File: config.mk
export PLATFORM = asap7
export DESIGN_NAME = pic_alu_seq
export DESIGN_NICKNAME = d
export VERILOG_FILES = /design/src/rtl/pic_alu_pkg.sv /design/src/rtl/pic_alu_mul.sv /design/src/rtl/pic_alu_seq.sv
export SDC_FILE = /design/constraint.sdc
export NUM_CORES = 1
export LEC_CHECK = 0
export ABC_AREA = 1
export ABC_CLOCK_PERIOD_IN_PS = 370
export BUFFER_PORTS_ARGS = -buffer_cell BUFx3_ASAP7_75t_R
export CAP_MARGIN = 10
export CORE_MARGIN = 1
export CORE_UTILIZATION = 55
export CORNER = BC
export DETAILED_ROUTE_END_ITERATION = 8
export PLACE_DENSITY = 0.76
export SETUP_SLACK_MARGIN = 40.0
export SLEW_MARGIN = 20
export SYNTH_ARGS = -nofsm -noshare
export SYNTH_HDL_FRONTEND = slang
export SYNTH_SLANG_ARGS = --single-unit
File: constraint.sdc
# times in ps, capacitances in fF
create_clock -name clk -period 370 [get_ports clk]
set_input_delay 37 -clock clk [delete_from_list [all_inputs] [get_ports clk]]
set_output_delay 37 -clock clk [all_outputs]
set_load 2 [all_outputs]
File: src/rtl/pic_alu_pkg.sv
// Shared definitions for the PIC-style sequential ALU.
// Contents: operation encoding, status-flag update mask table,
// multiply FSM state type.
package pic_alu_pkg;

    localparam int OP_W = 5;

    typedef enum logic [4:0] {
        OP_ADD   = 5'd0,
        OP_SUB   = 5'd1,
        OP_AND   = 5'd2,
        OP_IOR   = 5'd3,
        OP_XOR   = 5'd4,
        OP_COM   = 5'd5,
        OP_INC   = 5'd6,
        OP_DEC   = 5'd7,
        OP_MOV   = 5'd8,
        OP_MOVW  = 5'd9,
        OP_CLR   = 5'd10,
        OP_RLF   = 5'd11,
        OP_RRF   = 5'd12,
        OP_SWAP  = 5'd13,
        OP_BCF   = 5'd14,
        OP_BSF   = 5'd15,
        OP_BTFSC = 5'd16,
        OP_BTFSS = 5'd17,
        OP_MUL   = 5'd18
    } op_e;

    typedef enum logic [1:0] {
        ST_IDLE = 2'd0,
        ST_MUL  = 2'd1,
        ST_DONE = 2'd2
    } mul_state_e;

    typedef struct packed {
        logic z;
        logic dc;
        logic c;
    } flag_mask_t;

    // Which status flags each operation is allowed to write.
    function automatic flag_mask_t flag_mask(input op_e op);
        flag_mask_t m;
        case (op)
            OP_ADD, OP_SUB:                   m = 3'b111;
            OP_AND, OP_IOR, OP_XOR, OP_COM,
            OP_INC, OP_DEC, OP_MOV, OP_CLR:   m = 3'b100;
            OP_RLF, OP_RRF:                   m = 3'b001;
            OP_MUL:                           m = 3'b101;
            default:                          m = 3'b000;
        endcase
        return m;
    endfunction

endpackage

File: src/rtl/pic_alu_mul.sv
// Iterative unsigned shift-add multiplier, one partial product per cycle.
// Ports: start (load operands, begin), a/b operands, done (one-cycle pulse
// after DATA_W iterations), product (full 2*DATA_W result, valid with done).
module pic_alu_mul #(
    parameter int DATA_W = 8
) (
    input  logic                  clk,
    input  logic                  rst_n,
    input  logic                  start,
    input  logic [DATA_W-1:0]     a,
    input  logic [DATA_W-1:0]     b,
    output logic                  done,
    output logic [2*DATA_W-1:0]   product
);
    import pic_alu_pkg::*;

    localparam int CNT_W = $clog2(DATA_W + 1);

    logic [DATA_W-1:0]   mcand_r;
    logic [2*DATA_W-1:0] prod_r;
    logic [CNT_W-1:0]    cnt_r;
    logic                run_r;
    logic                done_r;
    logic [DATA_W:0]     sum_s;

    // Add the multiplicand into the upper half when the current multiplier LSB is set.
    always_comb begin
        sum_s = {1'b0, prod_r[2*DATA_W-1:DATA_W]};
        if (prod_r[0]) begin
            sum_s = {1'b0, prod_r[2*DATA_W-1:DATA_W]} + {1'b0, mcand_r};
        end else begin
            sum_s = {1'b0, prod_r[2*DATA_W-1:DATA_W]};
        end
    end

    // Operand load and shift-add iteration; the multiplier shifts out of the low half.
    always_ff @(posedge clk or negedge rst_n) begin
        if (!rst_n) begin
            mcand_r <= {DATA_W{1'b0}};
            prod_r  <= {(2*DATA_W){1'b0}};
            cnt_r   <= {CNT_W{1'b0}};
            run_r   <= 1'b0;
            done_r  <= 1'b0;
        end else begin
            done_r <= 1'b0;
            if (start) begin
                mcand_r <= a;
                prod_r  <= {{DATA_W{1'b0}}, b};
                cnt_r   <= {CNT_W{1'b0}};
                run_r   <= 1'b1;
            end else if (run_r) begin
                prod_r <= {sum_s, prod_r[DATA_W-1:1]};
                cnt_r  <= cnt_r + CNT_W'(1);
                if (cnt_r == CNT_W'(DATA_W - 1)) begin
                    run_r  <= 1'b0;
                    done_r <= 1'b1;
                end
            end
        end
    end

    assign done    = done_r;
    assign product = prod_r;

endmodule

File: src/rtl/pic_alu_seq.sv
// PIC-style ALU with valid/ready handshake and registered status flags.
// Single-cycle ops return one cycle after accept; MUL runs through an
// iterative multiplier and returns DATA_W+1 cycles after accept.
// Ports: in_valid/in_ready request handshake; op, a (W reg), b (file reg),
// bit_sel operands; out_valid/out_ready result handshake; result,
// result_hi (MUL high half), test (skip condition); status_z/dc/c flags;
// busy while the multiplier iterates.
module pic_alu_seq #(
    parameter int DATA_W = 8,
    parameter int MUL_EN = 1
) (
    input  logic                       clk,
    input  logic                       rst_n,
    input  logic                       in_valid,
    output logic                       in_ready,
    input  logic [4:0]                 op,
    input  logic [DATA_W-1:0]          a,
    input  logic [DATA_W-1:0]          b,
    input  logic [$clog2(DATA_W)-1:0]  bit_sel,
    output logic                       out_valid,
    input  logic                       out_ready,
    output logic [DATA_W-1:0]          result,
    output logic [DATA_W-1:0]          result_hi,
    output logic                       test,
    output logic                       status_z,
    output logic                       status_dc,
    output logic                       status_c,
    output logic                       busy
);
    import pic_alu_pkg::*;

    localparam int H = DATA_W / 2;

    mul_state_e          state_r;
    logic                out_valid_r;
    logic [DATA_W-1:0]   result_r;
    logic [DATA_W-1:0]   result_hi_r;
    logic                test_r;
    logic                z_r;
    logic                dc_r;
    logic                c_r;

    op_e                 op_s;
    logic                mul_sel_s;
    logic                accept_s;
    logic                mul_start_s;
    logic                mul_done_s;
    logic [2*DATA_W-1:0] mul_prod_s;
    flag_mask_t          mask_s;
    flag_mask_t          mul_mask_s;
    logic [DATA_W:0]     add_s;
    logic [DATA_W:0]     sub_s;
    logic [4:0]          addn_s;
    logic [4:0]          subn_s;
    logic [DATA_W-1:0]   alu_res_s;
    logic                alu_test_s;
    logic                alu_c_s;
    logic                alu_dc_s;

    assign op_s        = op_e'(op);
    // With the multiplier disabled MUL falls through to the unknown-op path.
    assign mul_sel_s   = (op_s == OP_MUL) && (MUL_EN != 0);
    assign busy        = (state_r == ST_MUL);
    assign in_ready    = (state_r != ST_MUL) && (!out_valid_r || out_ready);
    assign accept_s    = in_valid && in_ready;
    assign mul_start_s = accept_s && mul_sel_s;
    assign mask_s      = (op_s == OP_MUL) ? flag_mask_t'(3'b000) : flag_mask(op_s);
    assign mul_mask_s  = flag_mask(OP_MUL);

    // SUB is b + ~a + 1 so C/DC come out as inverted borrow.
    assign add_s  = {1'b0, a} + {1'b0, b};
    assign sub_s  = {1'b0, b} + {1'b0, ~a} + {{DATA_W{1'b0}}, 1'b1};
    assign addn_s = {1'b0, a[3:0]} + {1'b0, b[3:0]};
    assign subn_s = {1'b0, b[3:0]} + {1'b0, ~a[3:0]} + 5'd1;

    pic_alu_mul #(.DATA_W(DATA_W)) u_mul (
        .clk     (clk),
        .rst_n   (rst_n),
        .start   (mul_start_s),
        .a       (a),
        .b       (b),
        .done    (mul_done_s),
        .product (mul_prod_s)
    );

    // Single-cycle datapath; rotates consume the registered carry.
    always_comb begin
        alu_res_s  = b;
        alu_test_s = 1'b0;
        alu_c_s    = c_r;
        alu_dc_s   = dc_r;
        case (op_s)
            OP_ADD: begin
                alu_res_s = add_s[DATA_W-1:0];
                alu_c_s   = add_s[DATA_W];
                alu_dc_s  = addn_s[4];
            end
            OP_SUB: begin
                alu_res_s = sub_s[DATA_W-1:0];
                alu_c_s   = sub_s[DATA_W];
                alu_dc_s  = subn_s[4];
            end
            OP_AND:   alu_res_s = a & b;
            OP_IOR:   alu_res_s = a | b;
            OP_XOR:   alu_res_s = a ^ b;
            OP_COM:   alu_res_s = ~b;
            OP_INC:   alu_res_s = b + DATA_W'(1);
            OP_DEC:   alu_res_s = b - DATA_W'(1);
            OP_MOV:   alu_res_s = b;
            OP_MOVW:  alu_res_s = a;
            OP_CLR:   alu_res_s = {DATA_W{1'b0}};
            OP_RLF: begin
                alu_res_s = {b[DATA_W-2:0], c_r};
                alu_c_s   = b[DATA_W-1];
            end
            OP_RRF: begin
                alu_res_s = {c_r, b[DATA_W-1:1]};
                alu_c_s   = b[0];
            end
            OP_SWAP:  alu_res_s = {b[H-1:0], b[DATA_W-1:H]};
            OP_BCF:   alu_res_s[bit_sel] = 1'b0;
            OP_BSF:   alu_res_s[bit_sel] = 1'b1;
            OP_BTFSC: alu_test_s = ~b[bit_sel];
            OP_BTFSS: alu_test_s = b[bit_sel];
            default:  alu_res_s = b;
        endcase
    end

    // Control FSM, result registers and flag commit.
    always_ff @(posedge clk or negedge rst_n) begin
        if (!rst_n) begin
            state_r     <= ST_IDLE;
            out_valid_r <= 1'b0;
            result_r    <= {DATA_W{1'b0}};
            result_hi_r <= {DATA_W{1'b0}};
            test_r      <= 1'b0;
            z_r         <= 1'b0;
            dc_r        <= 1'b0;
            c_r         <= 1'b0;
        end else begin
            if (out_valid_r && out_ready) begin
                out_valid_r <= 1'b0;
            end
            case (state_r)
                ST_IDLE, ST_DONE: begin
                    state_r <= ST_IDLE;
                    if (accept_s) begin
                        if (mul_sel_s) begin
                            state_r <= ST_MUL;
                        end else begin
                            out_valid_r <= 1'b1;
                            result_r    <= alu_res_s;
                            result_hi_r <= {DATA_W{1'b0}};
                            test_r      <= alu_test_s;
                            if (mask_s.z)  z_r  <= (alu_res_s == {DATA_W{1'b0}});
                            if (mask_s.dc) dc_r <= alu_dc_s;
                            if (mask_s.c)  c_r  <= alu_c_s;
                        end
                    end
                end
                ST_MUL: begin
                    if (mul_done_s) begin
                        state_r     <= ST_DONE;
                        out_valid_r <= 1'b1;
                        result_r    <= mul_prod_s[DATA_W-1:0];
                        result_hi_r <= mul_prod_s[2*DATA_W-1:DATA_W];
                        test_r      <= 1'b0;
                        if (mul_mask_s.z) z_r <= (mul_prod_s == {(2*DATA_W){1'b0}});
                        if (mul_mask_s.c) c_r <= (mul_prod_s[2*DATA_W-1:DATA_W] != {DATA_W{1'b0}});
                    end
                end
                default: state_r <= ST_IDLE;
            endcase
        end
    end

    assign out_valid = out_valid_r;
    assign result    = result_r;
    assign result_hi = result_hi_r;
    assign test      = test_r;
    assign status_z  = z_r;
    assign status_dc = dc_r;
    assign status_c  = c_r;

endmodule

File: asap7_excerpts/config.mk
# Excerpt of asap7/config.mk
# A value set with ?= is a default, which the design's own settings replace.
export DONT_USE_CELLS          = *x1p*_ASAP7* *xp*_ASAP7*
export DONT_USE_CELLS          += SDF* ICG*
export MIN_ROUTING_LAYER       ?= M2
export MIN_CLK_ROUTING_LAYER   ?= M4
export MAX_ROUTING_LAYER       ?= M7
File: asap7_excerpts/tech.lef
# Excerpt of asap7/lef/asap7_tech_1x_201209.lef
LAYER M2
  TYPE ROUTING ;
  DIRECTION HORIZONTAL ;
  WIDTH 0.018 ;
  PITCH 0.045 0.036 ;
END M2
LAYER M3
  TYPE ROUTING ;
  DIRECTION VERTICAL ;
  PITCH 0.036 ;
  WIDTH 0.018 ;
END M3
LAYER M4
  TYPE ROUTING ;
  DIRECTION HORIZONTAL ;
  PITCH 0.048 ;
  WIDTH 0.024 ;
END M4
LAYER M5
  TYPE ROUTING ;
  DIRECTION VERTICAL ;
  PITCH 0.048 ;
  WIDTH 0.024 ;
END M5
LAYER M6
  TYPE ROUTING ;
  DIRECTION HORIZONTAL ;
  PITCH 0.064 ;
  WIDTH 0.032 ;
END M6
LAYER M7
  TYPE ROUTING ;
  DIRECTION VERTICAL ;
  PITCH 0.064 ;
  WIDTH 0.032 ;
  TYPE ROUTING ;
  DIRECTION VERTICAL ;
END M7
# Excerpt of asap7/lef/asap7sc7p5t_28_R_1x_220121a.lef
SITE asap7sc7p5t
  CLASS CORE ;
  SIZE 0.054 BY 0.270 ;
END asap7sc7p5t
File: asap7_excerpts/setRC.tcl
# Excerpt of asap7/setRC.tcl
# Resistance in kohm and capacitance in fF, per um of wire. Final timing uses extracted values instead.
set_layer_rc -layer M2 -resistance 4.62311E-02 -capacitance 1.84542E-01
set_layer_rc -layer M3 -resistance 3.63251E-02 -capacitance 1.53955E-01
set_layer_rc -layer M4 -resistance 2.03083E-02 -capacitance 1.89434E-01
set_layer_rc -layer M5 -resistance 1.93005E-02 -capacitance 1.71593E-01
set_layer_rc -layer M6 -resistance 1.18619E-02 -capacitance 1.76146E-01
set_layer_rc -layer M7 -resistance 1.25311E-02 -capacitance 1.47030E-01
set_wire_rc -signal -resistance 3.23151E-02 -capacitance 1.73323E-01
set_wire_rc -clock -resistance 5.13971E-02 -capacitance 1.44549E-01
File: asap7_excerpts/cells.lib
/* An excerpt, not the whole library; the values are those that the flow read. Cells: for some kinds
   of gate, the type with the most instances after synthesis of run 1. It also covers part of the
   worst setup path after layout of run 1. Some of that path's arcs have their delay table, in full.
   Of an arc's conditions, only those that set its delay on the path are kept. The other tables are
   samples, cut to their first index points. Units and nominal conditions, the same in each file,
   are given once. Other cells, attributes and tables are omitted. */
/* asap7/lib/NLDM/asap7sc7p5t_AO_RVT_FF_nldm_211120.lib.gz */
library (asap7sc7p5t_AO_RVT_FF_nldm_211120) {
  delay_model : table_lookup;
  capacitive_load_unit (1,ff);
  leakage_power_unit : "1pW";
  time_unit : "1ps";
  voltage_unit : "1V";
  nom_temperature : 0;
  nom_voltage : 0.77;
  operating_conditions (PVT_0P77V_0C) {
    process : 1;
    temperature : 0;
    voltage : 0.77;
  }
  cell (AO21x1_ASAP7_75t_R) {
    area : 0.08748;
    leakage_power () {
      value : 82.0151;
    }
    pin (Y) {
      direction : output;
      function : "(A1 * A2) + (B)";
    }
    pin (A1) {
      direction : input;
      capacitance : 0.620008;
    }
    pin (A2) {
      direction : input;
      capacitance : 0.634173;
    }
    pin (B) {
      direction : input;
      capacitance : 0.634463;
    }
  }
}
/* asap7/lib/NLDM/asap7sc7p5t_INVBUF_RVT_FF_nldm_220122.lib.gz */
library (asap7sc7p5t_INVBUF_RVT_FF_nldm_211120) {
  lu_table_template (delay_template_7x7_x1) {
    variable_1 : input_net_transition;
    variable_2 : total_output_net_capacitance;
  }
  cell (INVx1_ASAP7_75t_R) {
    area : 0.04374;
    leakage_power () {
      value : 32.6162;
    }
    pin (Y) {
      direction : output;
      function : "!A";
      timing () {
        related_pin : "A";
        timing_sense : negative_unate;
        timing_type : combinational;
        cell_fall (delay_template_7x7_x1) {
          index_1 ("5, 10, 20, 40, 80, 160, 320");
          index_2 ("0.72, 1.44, 2.88, 5.76, 11.52, 23.04, 46.08");
          values ( \
            "4.69356, 6.37879, 9.72935, 16.3992, 29.7051, 56.2699, 109.458", \
            "5.91043, 7.93671, 11.3697, 17.9746, 31.2557, 57.8164, 110.967", \
            "7.4414, 10.1602, 14.3589, 21.2492, 34.4354, 61.0358, 114.182", \
            "9.35102, 13.0167, 18.6943, 27.2499, 40.9069, 67.4718, 120.526", \
            "11.6061, 16.525, 24.021, 35.6269, 53.035, 80.1167, 133.667", \
            "14.0438, 20.6049, 30.6629, 45.8437, 69.4384, 104.651, 159.314", \
            "15.9662, 24.7547, 38.2493, 58.9832, 90.5531, 137.12, 207.424" \
          );
        }
      }
    }
    pin (A) {
      direction : input;
      capacitance : 0.683716;
    }
  }
}
/* asap7/lib/NLDM/asap7sc7p5t_SIMPLE_RVT_FF_nldm_211120.lib.gz */
library (asap7sc7p5t_SIMPLE_RVT_FF_nldm_250407) {
  lu_table_template (delay_template_7x7) {
    variable_1 : input_net_transition;
    variable_2 : total_output_net_capacitance;
  }
  power_lut_template (power_template_7x7) {
    variable_1 : input_transition_time;
    variable_2 : total_output_net_capacitance;
  }
  cell (FAx1_ASAP7_75t_R) {
    area : 0.20412;
    pin (CON) {
      direction : output;
      function : "(!A * !B) + (!A * !CI) + (!B * !CI)";
      timing () {
        related_pin : "A";
        timing_sense : negative_unate;
        timing_type : combinational;
        when : "(!B * CI)";
        cell_fall (delay_template_7x7) {
          index_1 ("5, 10, 20, 40, 80, 160, 320");
          index_2 ("0.72, 1.44, 2.88, 5.76, 11.52, 23.04, 46.08");
          values ( \
            "11.2868, 14.2678, 20.1642, 31.8846, 55.2723, 101.961, 195.449", \
            "12.3864, 15.3753, 21.2833, 33.0175, 56.4085, 103.143, 196.633", \
            "14.2631, 17.4043, 23.3177, 35.0709, 58.4742, 105.228, 198.661", \
            "16.9753, 20.5431, 27.0434, 39.0475, 62.503, 109.279, 202.736", \
            "20.6857, 25.0048, 32.6845, 46.1267, 70.4982, 117.272, 210.781", \
            "25.0819, 30.6385, 40.4044, 56.6744, 84.2886, 133.316, 226.885", \
            "29.6008, 37.0411, 49.752, 70.578, 104.432, 160.376, 258.969" \
          );
        }
      }
    }
    pin (SN) {
      direction : output;
      function : "(A * B * !CI) + (A * !B * CI) + (!A * B * CI) + (!A * !B * !CI)";
    }
    pin (A) {
      direction : input;
      capacitance : 2.04328;
    }
    pin (B) {
      direction : input;
      capacitance : 2.24198;
    }
    pin (CI) {
      direction : input;
      capacitance : 1.65129;
    }
  }
  cell (NAND2x1_ASAP7_75t_R) {
    area : 0.08748;
    cell_leakage_power : 73.0228;
    leakage_power () {
      value : 73.0228;
    }
    pin (Y) {
      direction : output;
      function : "(!A) + (!B)";
    }
    pin (A) {
      direction : input;
      capacitance : 1.07898;
    }
    pin (B) {
      direction : input;
      capacitance : 1.08055;
    }
  }
  cell (NOR2x1_ASAP7_75t_R) {
    area : 0.08748;
    cell_leakage_power : 45.8729;
    leakage_power () {
      value : 45.8729;
    }
    pin (Y) {
      direction : output;
      function : "(!A * !B)";
      internal_power () {
        related_pin : "B";
        rise_power (power_template_7x7) {
          index_1 ("5, 10, 20");
          index_2 ("0.72, 1.44, 2.88");
          values ( \
            "0.582777, 0.596245, 0.607077", \
            "0.567803, 0.578972, 0.593691", \
            "0.565157, 0.570824, 0.580211" \
          );
        }
      }
    }
    pin (A) {
      direction : input;
      capacitance : 1.08944;
    }
    pin (B) {
      direction : input;
      capacitance : 1.10419;
    }
  }
}
/* asap7/lib/NLDM/asap7sc7p5t_SEQ_RVT_FF_nldm_220123.lib */
library (asap7sc7p5t_SEQ_RVT_FF_nldm_220123) {
  lu_table_template (delay_template_7x7) {
    variable_1 : input_net_transition;
    variable_2 : total_output_net_capacitance;
  }
  power_lut_template (passive_power_template_7x1) {
    variable_1 : input_transition_time;
  }
  cell (DFFASRHQNx1_ASAP7_75t_R) {
    area : 0.37908;
    leakage_power () {
      value : 190.671;
    }
    pin (QN) {
      direction : output;
      function : "IQN";
      timing () {
        related_pin : "CLK";
        timing_sense : non_unate;
        timing_type : rising_edge;
        cell_rise (delay_template_7x7) {
          index_1 ("5, 10, 20, 40, 80, 160, 320");
          index_2 ("0.72, 1.44, 2.88, 5.76, 11.52, 23.04, 46.08");
          values ( \
            "36.9439, 40.4758, 46.3054, 55.9834, 72.4464, 103.23, 163.707", \
            "38.459, 42.001, 47.8334, 57.5094, 74.0094, 104.727, 165.441", \
            "41.1668, 44.7092, 50.5411, 60.2201, 76.7139, 107.432, 168.159", \
            "45.1073, 48.6359, 54.4694, 64.1477, 80.6348, 111.372, 172.001", \
            "50.24, 53.786, 59.6159, 69.2883, 85.7843, 116.456, 177.253", \
            "56.9003, 60.432, 66.263, 75.9417, 92.3965, 123.158, 183.723", \
            "64.9872, 68.507, 74.3301, 83.9773, 100.474, 131.281, 191.669" \
          );
        }
      }
    }
    pin (CLK) {
      direction : input;
      capacitance : 0.503152;
      internal_power () {
        when : "(!D * !RESETN * !SETN * !QN)";
        rise_power (passive_power_template_7x1) {
          index_1 ("5, 10, 20");
          values ( \
            "0.3345, 0.32966, 0.324972" \
          );
        }
      }
    }
    pin (D) {
      direction : input;
      capacitance : 0.623429;
    }
    pin (RESETN) {
      direction : input;
      capacitance : 0.802909;
    }
    pin (SETN) {
      direction : input;
      capacitance : 1.16446;
    }
    ff (IQN,IQNN) {
      clear : "!SETN";
      clocked_on : "CLK";
      next_state : "!D";
      preset : "!RESETN";
    }
  }
}
[Word-level counts from Yosys, hierarchy flattened]
Memory sizes are Yosys's and may differ from the RTL's.
Index checks and enable logic that the tools add are counted.
Operators by class
  $add $sub $neg: 10
  $lt $le $gt $ge: 2
  equal/unequal tests: 27
  multiplexer cells: 51
  bitwise operators: 11
  reduce and logical (&&, ||, !) cells: 20
Operators by type and width (number)
  $pmux 8 s15: 1
  $mux 8: 6
  $eq 5x4->1 const B: 7
  $mux 16: 2
  $pmux 8 s2: 2
  $add 8x8->9: 3
  $mux 1: 25
  $not 8->8: 3
  $eq 5x3->1 const B: 4
  $and 8x8->8: 2
  $logic_not 16->1: 1
  $or 8x8->8: 2
  $eq 5x5->1 const B: 3
  $pmux 1 s2: 6
  $add 4x4->5: 2
  $eq 5x2->1 const B: 2
  $reduce_and 5->1: 2
  $add 9x1->9 const B: 1
  $mux 9: 1
  $add 8x1->8 const B: 1
  $logic_not 8->1: 1
  $mux 4: 2
  $ne 2x2->1 const B: 4
  $reduce_bool 8->1: 1
  other kinds (29): 37
Storage, ports and cells
  flip-flop bits (word level): 53
  memory bits (read-only): 96
  output and inout bits: 23
  word-level logic and storage cells: 135
  memories: 1
Memory list
  (no name shown): depth 32, width 3, rd ports 1, clocked after Yosys merged registers in 0, wr ports 0, RTL line pic_alu_pkg.sv:45  | case (op)

[Logic depth before layout (Yosys ltp)]
Gate-level depths: netlist of run 1.
  depth in word-level cells: 12
  depth in mapped cells: 19

[Modules after synthesis]
From an unflattened synthesis of run 1, not the netlist that was laid out.
Second synthesis, totals
  cell total of the unflattened synthesis: 761
  area, all modules: 91.621 sq um
By module, submodules not included
  pic_alu_seq: instances 1, cells an instance 542, area an instance 61.498 sq um
  pic_alu_mul: instances 1, cells an instance 219, area an instance 30.122 sq um

[Least setup slack after synthesis of run 1]
OpenSTA, ideal clock, no wires.
  path kind: register -> register
  from: register u_mul.prod_r[8], in the netlist u_mul.product[8]
  to: register u_mul.prod_r[14], in the netlist u_mul.product[14]
  library setup time: 14.7 ps
  arrival: 302.3 ps
  data required time: 355.3 ps
  slack: 52.9 ps
  cell stages (with the launch flop): 15
  buffers on the path: 0
  period minus slack after synthesis: 317.1 ps
  cells stage by stage: DFFASRHQNx1 INVx1 NAND2x1 FAx1 FAx1 FAx1 FAx1 INVx1 FAx1 FAx1 AO21x1 AO21x1 XOR2x2 AND3x1 AO21x1
Between the ends
  word-level cells in the longest chain between the ends: 4
RTL lines
  start, declared: RTL line pic_alu_mul.sv:20  | logic [2*DATA_W-1:0] prod_r;
  start signal, assigned: RTL line pic_alu_mul.sv:40  | prod_r <= {(2*DATA_W){1'b0}};
  start signal, assigned: RTL line pic_alu_mul.sv:48  | prod_r <= {{DATA_W{1'b0}}, b};
  start signal, assigned: RTL line pic_alu_mul.sv:52  | prod_r <= {sum_s, prod_r[DATA_W-1:1]};
  $add 8x8->9: RTL line pic_alu_mul.sv:30  | sum_s = {1'b0, prod_r[2*DATA_W-1:DATA_W]} + {1'b0, mcand_r};
  $mux 9: RTL line pic_alu_mul.sv:29  | if (prod_r[0]) begin
  $mux 16: RTL line pic_alu_mul.sv:51  | end else if (run_r) begin
  $mux 16: RTL line pic_alu_mul.sv:46  | if (start) begin
Every way passes these cells. The select of a mux whose other input is x is not followed.
A chain may end at the register's enable or synchronous reset.

[Final worst setup path of run 1]
Ends and elaborated chain as after synthesis.

[The excerpt's cells in the synthesized netlist of run 1]
Cells by type
  INVx1: number 102, area 4.461 sq um
  NOR2x1: number 92, area 8.048 sq um
  NAND2x1: number 73, area 6.386 sq um
  AO21x1: number 55, area 4.811 sq um
  DFFASRHQNx1: number 53, area 20.091 sq um
  FAx1: number 12, area 2.449 sq um
  other types (35): number 329, area 39.818 sq um
  all cells: number 716, area 86.066 sq um

[Cell delays on the worst setup path of the routed design of run 1]
With extracted wires. A load is pins plus wire; the timer also models wire resistance, so a delay can differ from the table's value at that load.
Launch
  path kind: register -> register
  clock arrival at the launching flip-flop: 43.9 ps
Arc by arc
  DFFASRHQNx1: timing arc CLK -> QN, edges rise -> rise, wire delay to the input 0.0 ps, slew at the input 21.9 ps, load 2.04 fF, cell delay 47.5 ps
  INVx2: timing arc A -> Y, edges rise -> fall, wire delay to the input 0.1 ps, slew at the input 22.4 ps, load 3.12 fF, cell delay 10.4 ps
  NAND2x2: timing arc A -> Y, edges fall -> rise, wire delay to the input 0.3 ps, slew at the input 13.3 ps, load 2.91 fF, cell delay 12.4 ps
  FAx1: timing arc A -> CON, edges rise -> fall, wire delay to the input 0.2 ps, slew at the input 14.9 ps, load 2.17 fF, cell delay 19.3 ps
  FAx1: timing arc A -> CON, edges fall -> rise, wire delay to the input 0.1 ps, slew at the input 33.2 ps, load 2.09 fF, cell delay 28.0 ps
  FAx1: timing arc A -> CON, edges rise -> fall, wire delay to the input 0.1 ps, slew at the input 40.9 ps, load 2.12 fF, cell delay 23.7 ps
  FAx1: timing arc A -> CON, edges fall -> rise, wire delay to the input 0.1 ps, slew at the input 33.0 ps, load 0.78 fF, cell delay 20.6 ps
  INVx1: timing arc A -> Y, edges rise -> fall, wire delay to the input 0.0 ps, slew at the input 28.7 ps, load 2.24 fF, cell delay 14.0 ps
  FAx1: timing arc A -> CON, edges fall -> rise, wire delay to the input 0.2 ps, slew at the input 18.0 ps, load 3.13 fF, cell delay 29.9 ps
  FAx1: timing arc A -> CON, edges rise -> fall, wire delay to the input 0.3 ps, slew at the input 51.6 ps, load 1.70 fF, cell delay 23.0 ps
  AO21x1: timing arc A2 -> Y, edges fall -> fall, wire delay to the input 0.1 ps, slew at the input 31.1 ps, load 0.69 fF, cell delay 19.4 ps
  AO21x1: timing arc B -> Y, edges fall -> fall, wire delay to the input 0.0 ps, slew at the input 8.2 ps, load 1.17 fF, cell delay 17.0 ps
  XOR2x2: timing arc A -> Y, edges fall -> rise, wire delay to the input 0.1 ps, slew at the input 9.5 ps, load 0.84 fF, cell delay 23.7 ps
  AND3x1: timing arc A -> Y, edges rise -> rise, wire delay to the input 0.1 ps, slew at the input 7.4 ps, load 0.71 fF, cell delay 16.6 ps
  AO21x1: timing arc B -> Y, edges rise -> rise, wire delay to the input 0.1 ps, slew at the input 10.7 ps, load 0.67 fF, cell delay 11.8 ps
End of the path
  arrival: 363.3 ps
  data required time: 402.8 ps
  slack: 39.4 ps

==> impl_metrics.json, run 1 <==
{
  "maxSlewViolCount": 0,
  "maxCapViolCount": 0,
  "p_leak_nw": 51.6,
  "layout-drive-gt1-share_pct": 20.7,
  "ys_ff_latch": 53,
  "via_count": 6533,
  "tritoncts": "built",
  "io_pins": 51,
  "setup_viol": 0,
  "hold_viol": 0,
  "area_delta_synth_final_pct": 9.86,
  "cts_buffer_depth": 2,
  "synth_warnings": 1,
  "p_sw_w": 0.000542,
  "tightest_slew_ps": 136,
  "initial_core_util_pct": 55.6,
  "cts_htree_levels": 2,
  "routed_wl_microns": 1970,
  "ys.flop_type": "DFFASRHQNx1",
  "grt_pass1_wl_microns": 3120,
  "grt_usage_pct": 11.6,
  "hold_ws_ps": 3.61,
  "grt_pass1_vias": 6082,
  "start_kind": "flop",
  "arrival_ps": 363,
  "yosysUniqueCellTypes": 41,
  "setup_tns_ps": 0,
  "max-slew-margin-rel_pct": 57.6,
  "grt-ovfl-total": 0,
  "clock_skew_ps": 3.15,
  "synth_cells": 716,
  "yosys-top-cells-count": "INVx1, NOR2x1, NAND2x1",
  "final_util_pct": 61.0,
  "swShare_pct": 43.7,
  "min_period_ps": 331,
  "irDropWorstVdd_v": 0.00378,
  "path_max_fanout": 2,
  "synth_top_cell_by_area": "DFFASRHQNx1",
  "hp-class": "in2async",
  "dpl.cell_count": 883,
  "synth_top_cell_area_share_pct": 23.3,
  "clkPwrFrac_pct": 10.2,
  "status": "completed",
  "firstDrtPassIters": 4,
  "async_flop_share_pct": 100,
  "mappedNetlistArea_sq_um": 86.1,
  "drt_iter0_markers": 123,
  "n_antenna_cell": 0,
  "syn_avg_cell_area_sq_um": 0.120,
  "cts.sinks": 53,
  "fill_cells": 831,
  "drc": 0,
  "clk_pin_slew_ps": 23,
  "fp-row-count": 46,
  "routedWlPerCell_microns": 2.21,
  "portBuffers": 50,
  "fmax_mhz": 3030,
  "die_h_microns": 14.5,
  "setup.worst_path.end_class": "flop",
  "dieArea_sq_um": 211,
  "clockRootBuffer": "BUFx4",
  "internal_power_w": 0.000699,
  "power_density_nw_per_um2": 13100,
  "seqPwrFrac_pct": 32.6,
  "clock_latency_ps": 45,
  "die_w_microns": 14.5,
  "cts_made_buffers": 5,
  "pre_cts_slack_ps": 36.2,
  "finalNetCount": 840,
  "worstPathRequired_ps": 403,
  "core_sq_um": 155,
  "yosys.cell_count.top_type": "INVx1",
  "ant_nets": 0,
  "synth_area_leaders": "DFFASRHQNx1, NOR2x1, NAND2x1",
  "comb_power_share_pct": 57.1,
  "rsz0062_at_grt": "true",
  "via_per_inst": 7.32,
  "grt_max_degree": 54,
  "gp_congestion": 0.631,
  "ys_seq_area_share_pct": 23.3,
  "fin_ws_ps": 39.4,
  "dp_hpwl_microns": 1610,
  "critical_path_class": "reg2reg",
  "post-route-period-util_pct": 89.3,
  "fin_cells": 893
}
==> worst max-delay path, stage by stage (launching register included) <==
cell and delay [ps]:
DFFASRHQNx1 47, INVx2 10, NAND2x2 12, FAx1 19, FAx1 28, FAx1 24
FAx1 21, INVx1 14, FAx1 30, FAx1 23, AO21x1 19, AO21x1 17
XOR2x2 24, AND3x1 17, AO21x1 12
==> cells by family after synthesis <==
| logic type | synth area share (%) |
|---|---|
| other cells | 0.0508 |
| compound gates | 23.2 |
| simple gates | 37.3 |
| fa+ha+maj | 3.61 |
| flops | 23.3 |
| xor+xnor | 3.54 |
| buf+inv | 8.98 |
==> sequential cells by signal (all words and copies together), names as in the netlist <==
| register | count |
|---|---|
| state_r | 2 |
| u_mul.done | 1 |
| test | 1 |
| status_z | 1 |
| u_mul.run_r | 1 |
| result | 8 |
| status_c | 1 |
| status_dc | 1 |
| u_mul.cnt_r | 4 |
| result_hi | 8 |
| u_mul.product | 16 |
| out_valid | 1 |
| u_mul.mcand_r | 8 |
==> power by group through the flow <==
stage	Sequential, W	Clock, W	Combinational, W
2_1_floorplan	0.000388	0	0.000584
3_3_place_gp	0.000409	0	0.000691
3_5_place_dp	0.000411	0	0.000699
4_1_cts	0.000404	0.000128	0.000707
5_1_grt	0.000411	0.000134	0.000738
6_report	0.000405	0.000127	0.000709
==> metrics by stage <==
stage	total power [W]	cell area, sq um
after floorplan	0.000973	88.3
after global placement	0.00110	93.4
after detailed placement	0.00111	93.4
after CTS	0.00124	94.6
after global routing	0.00128	94.6
final	0.00124	94.6
==> layout by cell type, fill, tap and decap left out, drive strengths merged <==
master	instances
AND2	18
AND3	23
AND4	5
AND5	3
AO21	55
AO22	3
AO221	3
AO32	4
AOI21	32
AOI211	1
AOI22	4
AOI221	2
BUF	66
DFFASRHQN	53
FA	12
INV	112
MAJ	5
NAND2	80
NAND3	36
NOR2	97
NOR3	31
OA21	14
OA211	15
OA22	1
OAI21	46
OAI22	2
OR2	3
OR3	1
OR4	2
TIEHI	53
XNOR2	8
XOR2	11
==> layer usage <==
| metal | up-vias | GRT usage (%) | part of all wire [%] | wire length, microns |
|---|---|---|---|---|
| M6 | 0 | 0 | 0 | 0 |
| M2 | 3556 | 27.1 | 33 | 658 |
| M5 | 0 | 1.89 | 2.1 | 41 |
| M1 | 2437 | - | - | - |
| M4 | 41 | 2.53 | 14 | 267 |
| M7 | - | 0 | 0 | 0 |
| M3 | 499 | 24.5 | 51 | 1010 |
==> path summary, 6_finish.rpt <==
| path | slack (ps) | to | start | cells past startpoint |
|---|---|---|---|---|
| min in group clk | 8 | out_valid | out_ready | 3 |
| max in group asynchronous | 331 | status_c | rst_n | 1 |
| worst min-delay path | 4 | result_hi[7] | rst_n | 1 |
| worst max-delay path | 39 | u_mul.product[14] | u_mul.product[8] | 14 |
| worst min register to register | 39 | status_c | status_c | 1 |
| worst max register to register | 39 | u_mul.product[14] | u_mul.product[8] | 14 |
==> what timing repair did <==
action	CTS	global route
setup endpoints to repair	1	1
hold buffers	1	0
resized for setup	2	0
pin swaps	7	0
setup buffers	1	0
endpoints found under the hold margin	1	0
==> cell type report <==
class / instances / area (sq um) / area share [%]
clock buffer: 7 / 0.816 / 0.864
clock inverter: 1 / 0.102 / 0.108
inverter: 111 / 5.07 / 5.37
multi-input combinational: 517 / 58.3 / 61.6
sequential: 53 / 20.1 / 21.2
tap: 92 / 2.68 / 2.84
tie: 53 / 2.32 / 2.45
timing repair buffer: 59 / 5.21 / 5.51
Note: power is estimated with default switching activity, not from simulation.
==> run 2, diff against run 1 <==
--- a/config.mk
+++ b/config.mk
@@ -6,15 +6,16 @@
 export NUM_CORES = 1
 export LEC_CHECK = 0
 export ABC_AREA = 1
-export ABC_CLOCK_PERIOD_IN_PS = 370
+export ABC_CLOCK_PERIOD_IN_PS = 386
 export BUFFER_PORTS_ARGS = -buffer_cell BUFx3_ASAP7_75t_R
 export CAP_MARGIN = 10
 export CORE_MARGIN = 1
-export CORE_UTILIZATION = 55
+export CORE_UTILIZATION = 60
 export CORNER = BC
 export DETAILED_ROUTE_END_ITERATION = 8
-export PLACE_DENSITY = 0.76
+export PLACE_DENSITY = 0.81
 export SETUP_SLACK_MARGIN = 40.0
+export SKIP_CTS_REPAIR_TIMING = 1
 export SLEW_MARGIN = 20
 export SYNTH_ARGS = -nofsm -noshare
 export SYNTH_HDL_FRONTEND = slang
==> constraint.sdc (replaced) <==
# times in ps, capacitances in fF
create_clock -name clk -period 386 [get_ports clk]
set_input_delay 38.6 -clock clk [delete_from_list [all_inputs] [get_ports clk]]
set_output_delay 38.6 -clock clk [all_outputs]
set_load 2 [all_outputs]
==> run 2 against run 1 <==
Fmax is 1.1% lower; largest power group unchanged; largest cell class unchanged; total power is 4.0% lower; clock power is 3% lower; wire length is 0.20% higher; critical path type unchanged; cell count is 0.67% lower; via count is 2.2% higher; non-clock buffer count is 2 lower; design area is 0.14% lower; first-iteration DRC count is 33% higher; sequential power is 4% lower; flip-flop and latch count stayed put.
==> impl_metrics.json, run 2 (synthesis results as in run 1) <==
{
  "status": "completed",
  "maxSlewViolCount": 0,
  "area_delta_synth_final_pct": 9.71,
  "io_pins": 51,
  "clock_latency_ps": 46,
  "fin_ws_ps": 51.8,
  "drc": 0,
  "fp-row-count": 44,
  "design_area_sq_um": 94.4,
  "irDropWorstVdd_v": 0.00394,
  "r2r_cells": 14,
  "finalNetCount": 838,
  "cts_made_buffers": 5,
  "core_sq_um": 142,
  "portBuffers": 50,
  "rrSetupSlack_ps": 52,
  "cp-endpoint": "u_mul.product[14]",
  "grt_pass1_vias": 6085,
  "power_density_nw_per_um2": 12600,
  "clk_pin_slew_ps": 23,
  "rsz0062_at_grt": "false",
  "grt_usage_pct": 12.5,
  "dieArea_sq_um": 195,
  "clock_skew_ps": 3.83,
  "via_count": 6679,
  "setup_tns_ps": 0,
  "final_common_cell": "INVx1",
  "mostFrequentLayoutCells": "INVx1, NOR2x1, NAND2x1",
  "r2r-end": "u_mul.product[14]",
  "hp-class": "in2reg",
  "n_antenna_cell": 0,
  "post-route-period-util_pct": 86.6,
  "setup_viol": 0,
  "max-slew-margin-rel_pct": 57.8,
  "tightest_slew_ps": 135,
  "largest_register_ffs": 16,
  "gp_congestion": 0.636,
  "via_per_inst": 7.53,
  "tritoncts": "built",
  "grt_max_degree": 54,
  "routed_wl_microns": 1980,
  "routedWlPerCell_microns": 2.23,
  "drt_iter0_markers": 164,
  "critical_path_class": "reg2reg",
  "maxCapViolCount": 0,
  "fill_cells": 725,
  "cts.sinks": 53,
  "fmax_mhz": 2990,
  "reg2reg_from": "u_mul.product[8]",
  "layout-drive-gt1-share_pct": 20.5,
  "cp-startpoint": "u_mul.product[8]",
  "p_leak_nw": 51.4,
  "worstPathRequired_ps": 419,
  "path_max_fanout": 4,
  "crit_family": "adder cells",
  "start_kind": "flop",
  "cp_num_cells": 14,
  "grt-ovfl-total": 0,
  "cpMostUsedCell": "FAx1",
  "arrival_ps": 367,
  "worst-path-buf-inv": 2,
  "cts_htree_levels": 2,
  "dp_hpwl_microns": 1590,
  "critPathMaxStageDelay_ps": 48,
  "dpl.cell_count": 877,
  "cts_buffer_depth": 2,
  "dpl-instance-area_sq_um": 93.0,
  "grt_pass1_wl_microns": 3110,
  "die_w_microns": 14.0,
  "ant_nets": 0,
  "min_period_ps": 334,
  "path_cells": "INVx2 -> NAND2x2 -> FAx1 -> FAx1 -> FAx1 -> FAx1 -> INVx1 -> FAx1 -> FAx1 -> AO21x1 -> AO21x1 -> XOR2x2 -> AND3x1 -> AO21x1",
  "power_w": 0.00119,
  "pre_cts_slack_ps": 54.7,
  "initial_core_util_pct": 60.7,
  "setup.worst_path.end_class": "flop",
  "clockRootBuffer": "BUFx4",
  "die_h_microns": 14.0,
  "slowest_stage": "DFFASRHQNx1",
  "firstDrtPassIters": 4,
  "hold_viol": 0,
  "fin_cells": 887
}
run 2: cell type report:
| type | count | area [sq um] | area share (%) |
|---|---|---|---|
| multi-input combinational | 517 | 58.3 | 61.7 |
| sequential | 53 | 20.1 | 21.3 |
| inverter | 111 | 5.07 | 5.37 |
| timing repair buffer | 57 | 4.97 | 5.27 |
| tap | 88 | 2.57 | 2.72 |
| tie | 53 | 2.32 | 2.46 |
| clock buffer | 6 | 0.744 | 0.788 |
| clock inverter | 2 | 0.394 | 0.417 |
run 2: stage by stage:
step / hold slack [ps] / util (%)
final: 8.63 / 66.6
after global routing: 6.46 / 66.6
after CTS: -3.97 / 66.4
after detailed placement: 38.2 / 65.6
after global placement: 38.2 / 65.6
after floorplan: 21.7 / -
run 2: tightest hold or removal path, stage by stage:
cell,delay (ps)
BUFx2,10
BUFx3,12
OAI21x1,6
run 2: routing by layer:
metal	global-route usage, %	routed length, microns	part of all wire [%]	vias up
M1	-	-	-	2434
M2	28.0	630	32	3588
M3	26.5	1000	51	602
M4	3.29	290	15	53
M5	2.45	50	2.5	2
M6	0	1	0.051	0
M7	0	0	0	-
run 2: report_power, final:
part / switching [W] / internal, W
clock: 0.0000705 / 0.0000528
combinational: 0.000377 / 0.000304
sequential: 0.0000764 / 0.000311
run 2: worst min path at each step:
stage / startpoint / to / slack, ps / depth (start not counted)
2_1_floorplan: rst_n / out_valid / 22 / 0
4_1_cts: out_ready / out_valid / -4 / 2
5_1_grt: out_ready / out_valid / 6 / 3
3_5_place_dp: result[3] / result[3] / 38 / 1
3_3_place_gp: result[4] / result[4] / 38 / 1
6_report: out_ready / out_valid / 9 / 3
==> run 3, diff against run 2 <==
--- a/config.mk
+++ b/config.mk
@@ -5,15 +5,15 @@
 export SDC_FILE = /design/constraint.sdc
 export NUM_CORES = 1
 export LEC_CHECK = 0
-export ABC_AREA = 1
-export ABC_CLOCK_PERIOD_IN_PS = 386
+export ABC_CLOCK_PERIOD_IN_PS = 429
 export BUFFER_PORTS_ARGS = -buffer_cell BUFx3_ASAP7_75t_R
 export CAP_MARGIN = 10
 export CORE_MARGIN = 1
 export CORE_UTILIZATION = 60
 export CORNER = BC
+export CTS_CLUSTER_SIZE = 30
 export DETAILED_ROUTE_END_ITERATION = 8
-export PLACE_DENSITY = 0.81
+export PLACE_DENSITY = 0.82
 export SETUP_SLACK_MARGIN = 40.0
 export SKIP_CTS_REPAIR_TIMING = 1
 export SLEW_MARGIN = 20
==> constraint.sdc (replaced) <==
# times in ps, capacitances in fF
create_clock -name clk -period 429 [get_ports clk]
set_input_delay 42.9 -clock clk [delete_from_list [all_inputs] [get_ports clk]]
set_output_delay 42.9 -clock clk [all_outputs]
set_load 2 [all_outputs]
==> run 3 against run 2 <==
Cell count is 16% lower; wire length decreased by 9.8%; global-route usage shrank 0.19 points; die area down 12%; first-iteration DRC count increased by 11%; fmax increased by 0.13%; sequential share of layout area up 3.7 points; via count down 7.7%; critical path type unchanged.
==> impl_metrics.json, run 3 <==
{
  "clk_pin_slew_ps": 21,
  "async_flop_share_pct": 100,
  "hold_depth": 2,
  "fmax_mhz": 3000,
  "fp-row-count": 40,
  "irDropWorstVdd_v": 0.00892,
  "layout-drive-gt1-share_pct": 26.7,
  "setup_tns_ps": 0,
  "firstDrtPassIters": 4,
  "maxCapViolCount": 0,
  "max-slew-margin-rel_pct": 61.7,
  "core_sq_um": 120,
  "setup_viol": 0,
  "min_period_ps": 334,
  "yosysUniqueCellTypes": 43,
  "start_kind": "flop",
  "ys.flop_type": "DFFASRHQNx1",
  "clockRootBuffer": "BUFx4",
  "via_per_inst": 8.30,
  "hold_ws_ps": 15.2,
  "ant_nets": 0,
  "grt_max_degree": 54,
  "cts_made_buffers": 5,
  "ys_ff_latch": 53,
  "path_max_fanout": 6,
  "yosys-top-cells-count": "INVx1, DFFASRHQNx1, AO21x1",
  "hold_viol": 0,
  "critical_path_class": "reg2reg",
  "portBuffers": 50,
  "grt_pass1_wl_microns": 2810,
  "die_h_microns": 13.1,
  "final_common_cell": "INVx1",
  "dieArea_sq_um": 173,
  "synth_area_leaders": "DFFASRHQNx1, AO21x1, NAND2x1",
  "post-route-period-util_pct": 77.8,
  "pre_cts_slack_ps": 75.4,
  "routed_wl_microns": 1790,
  "syn_avg_cell_area_sq_um": 0.124,
  "grt-ovfl-total": 0,
  "maxSlewViolCount": 0,
  "synth_top_cell_by_area": "DFFASRHQNx1",
  "gp_congestion": 0.584,
  "rsz0062_at_grt": "false",
  "p_leak_nw": 45.2,
  "power_w": 0.00109,
  "mappedNetlistArea_sq_um": 74.5,
  "die_w_microns": 13.1,
  "fill_cells": 641,
  "tightest_slew_ps": 123,
  "r2r_cells": 12,
  "clock_skew_ps": 3.68,
  "multiInputGateArea_sq_um": 47.1,
  "worstPathRequired_ps": 459,
  "power_density_nw_per_um2": 13600,
  "seqCellArea_sq_um": 20.1,
  "initial_core_util_pct": 62.3,
  "drc": 0,
  "dp_hpwl_microns": 1340,
  "clock_latency_ps": 44,
  "n_antenna_cell": 0,
  "status": "completed",
  "finalNetCount": 703,
  "setup.worst_path.end_class": "flop",
  "synth_warnings": 1,
  "synth_top_cell_area_share_pct": 27.0,
  "mostFrequentLayoutCells": "INVx1, DFFASRHQNx1, TIEHIx1",
  "hp-class": "in2reg",
  "fin_ws_ps": 95.2,
  "cts_htree_levels": 2,
  "via_count": 6164,
  "area_delta_synth_final_pct": 8.16,
  "yosys.cell_count.top_type": "INVx1",
  "largest_register_ffs": 16,
  "tritoncts": "built",
  "final_util_pct": 67.4,
  "grt_usage_pct": 12.3,
  "grt_pass1_vias": 5456,
  "arrival_ps": 364,
  "io_pins": 51,
  "cts.sinks": 53,
  "routedWlPerCell_microns": 2.40,
  "synth_cells": 601,
  "drt_iter0_markers": 182,
  "ys_seq_area_share_pct": 27.0,
  "cts_buffer_depth": 2
}
-- run 3: cells by family after synthesis --
| group | after synthesis | synth area share [%] |
|---|---|---|
| and+or+nand+nor | 205 | 25.7 |
| AOI/OAI and AO/OA | 170 | 27.3 |
| buffers and inverters | 126 | 9.80 |
| DFF | 53 | 27.0 |
| xor gates and xnor gates | 23 | 4.95 |
| adders and majority gates | 23 | 5.23 |
| other | 1 | 0.0587 |
-- run 3: layer usage --
| metal | track usage [%] | vias up | wire (microns) |
|---|---|---|---|
| M1 | - | 2190 | - |
| M2 | 26.7 | 3365 | 536 |
| M3 | 27.6 | 547 | 971 |
| M4 | 1.79 | 60 | 219 |
| M5 | 3.15 | 2 | 56 |
| M6 | 0 | 0 | 0 |
| M7 | 0 | - | 0 |
-- run 3: stage by stage --
stage	cell area [sq um]	std cells
floorplan	76.8	653
global placement	79.8	736
detailed placement	79.8	736
CTS	80.6	743
global route	80.6	743
finish	80.6	743
-- run 3: area by class of cell --
type | instances | share of cell area, %
multi-input combinational | 421 | 58.4
sequential | 53 | 24.9
timing repair buffer | 52 | 5.65
inverter | 77 | 4.31
tap | 80 | 2.89
tie | 53 | 2.88
clock buffer | 7 | 0.941
-- run 3: worst paths after layout --
| path | slack, ps | end | start |
|---|---|---|---|
| max reg2reg | 95 | u_mul.product[14] | u_mul.product[8] |
| min | 15 | u_mul.mcand_r[0] | a[0] |
| min in group asynchronous | 16 | u_mul.cnt_r[1] | rst_n |
| min reg2reg | 39 | result_hi[7] | result_hi[7] |
| max in group asynchronous | 386 | test | rst_n |
| max | 95 | u_mul.product[14] | u_mul.product[8] |
-- run 3: where the power goes --
group	internal, W	switching, W	total, W
Clock	0.0000416	0.0000559	0.0000976
Combinational	0.000307	0.000320	0.000627
Sequential	0.000293	0.0000753	0.000369
-- run 3: worst max-delay path: stages, from the launching register on --
cell	delay, ps
DFFASRHQNx1	58
OR2x2	26
FAx1	21
FAx1	25
FAx1	27
FAx1	19
INVx1	13
FAx1	25
FAx1	26
XOR2x2	33
OR3x1	12
AND3x1	17
OA21x2	15
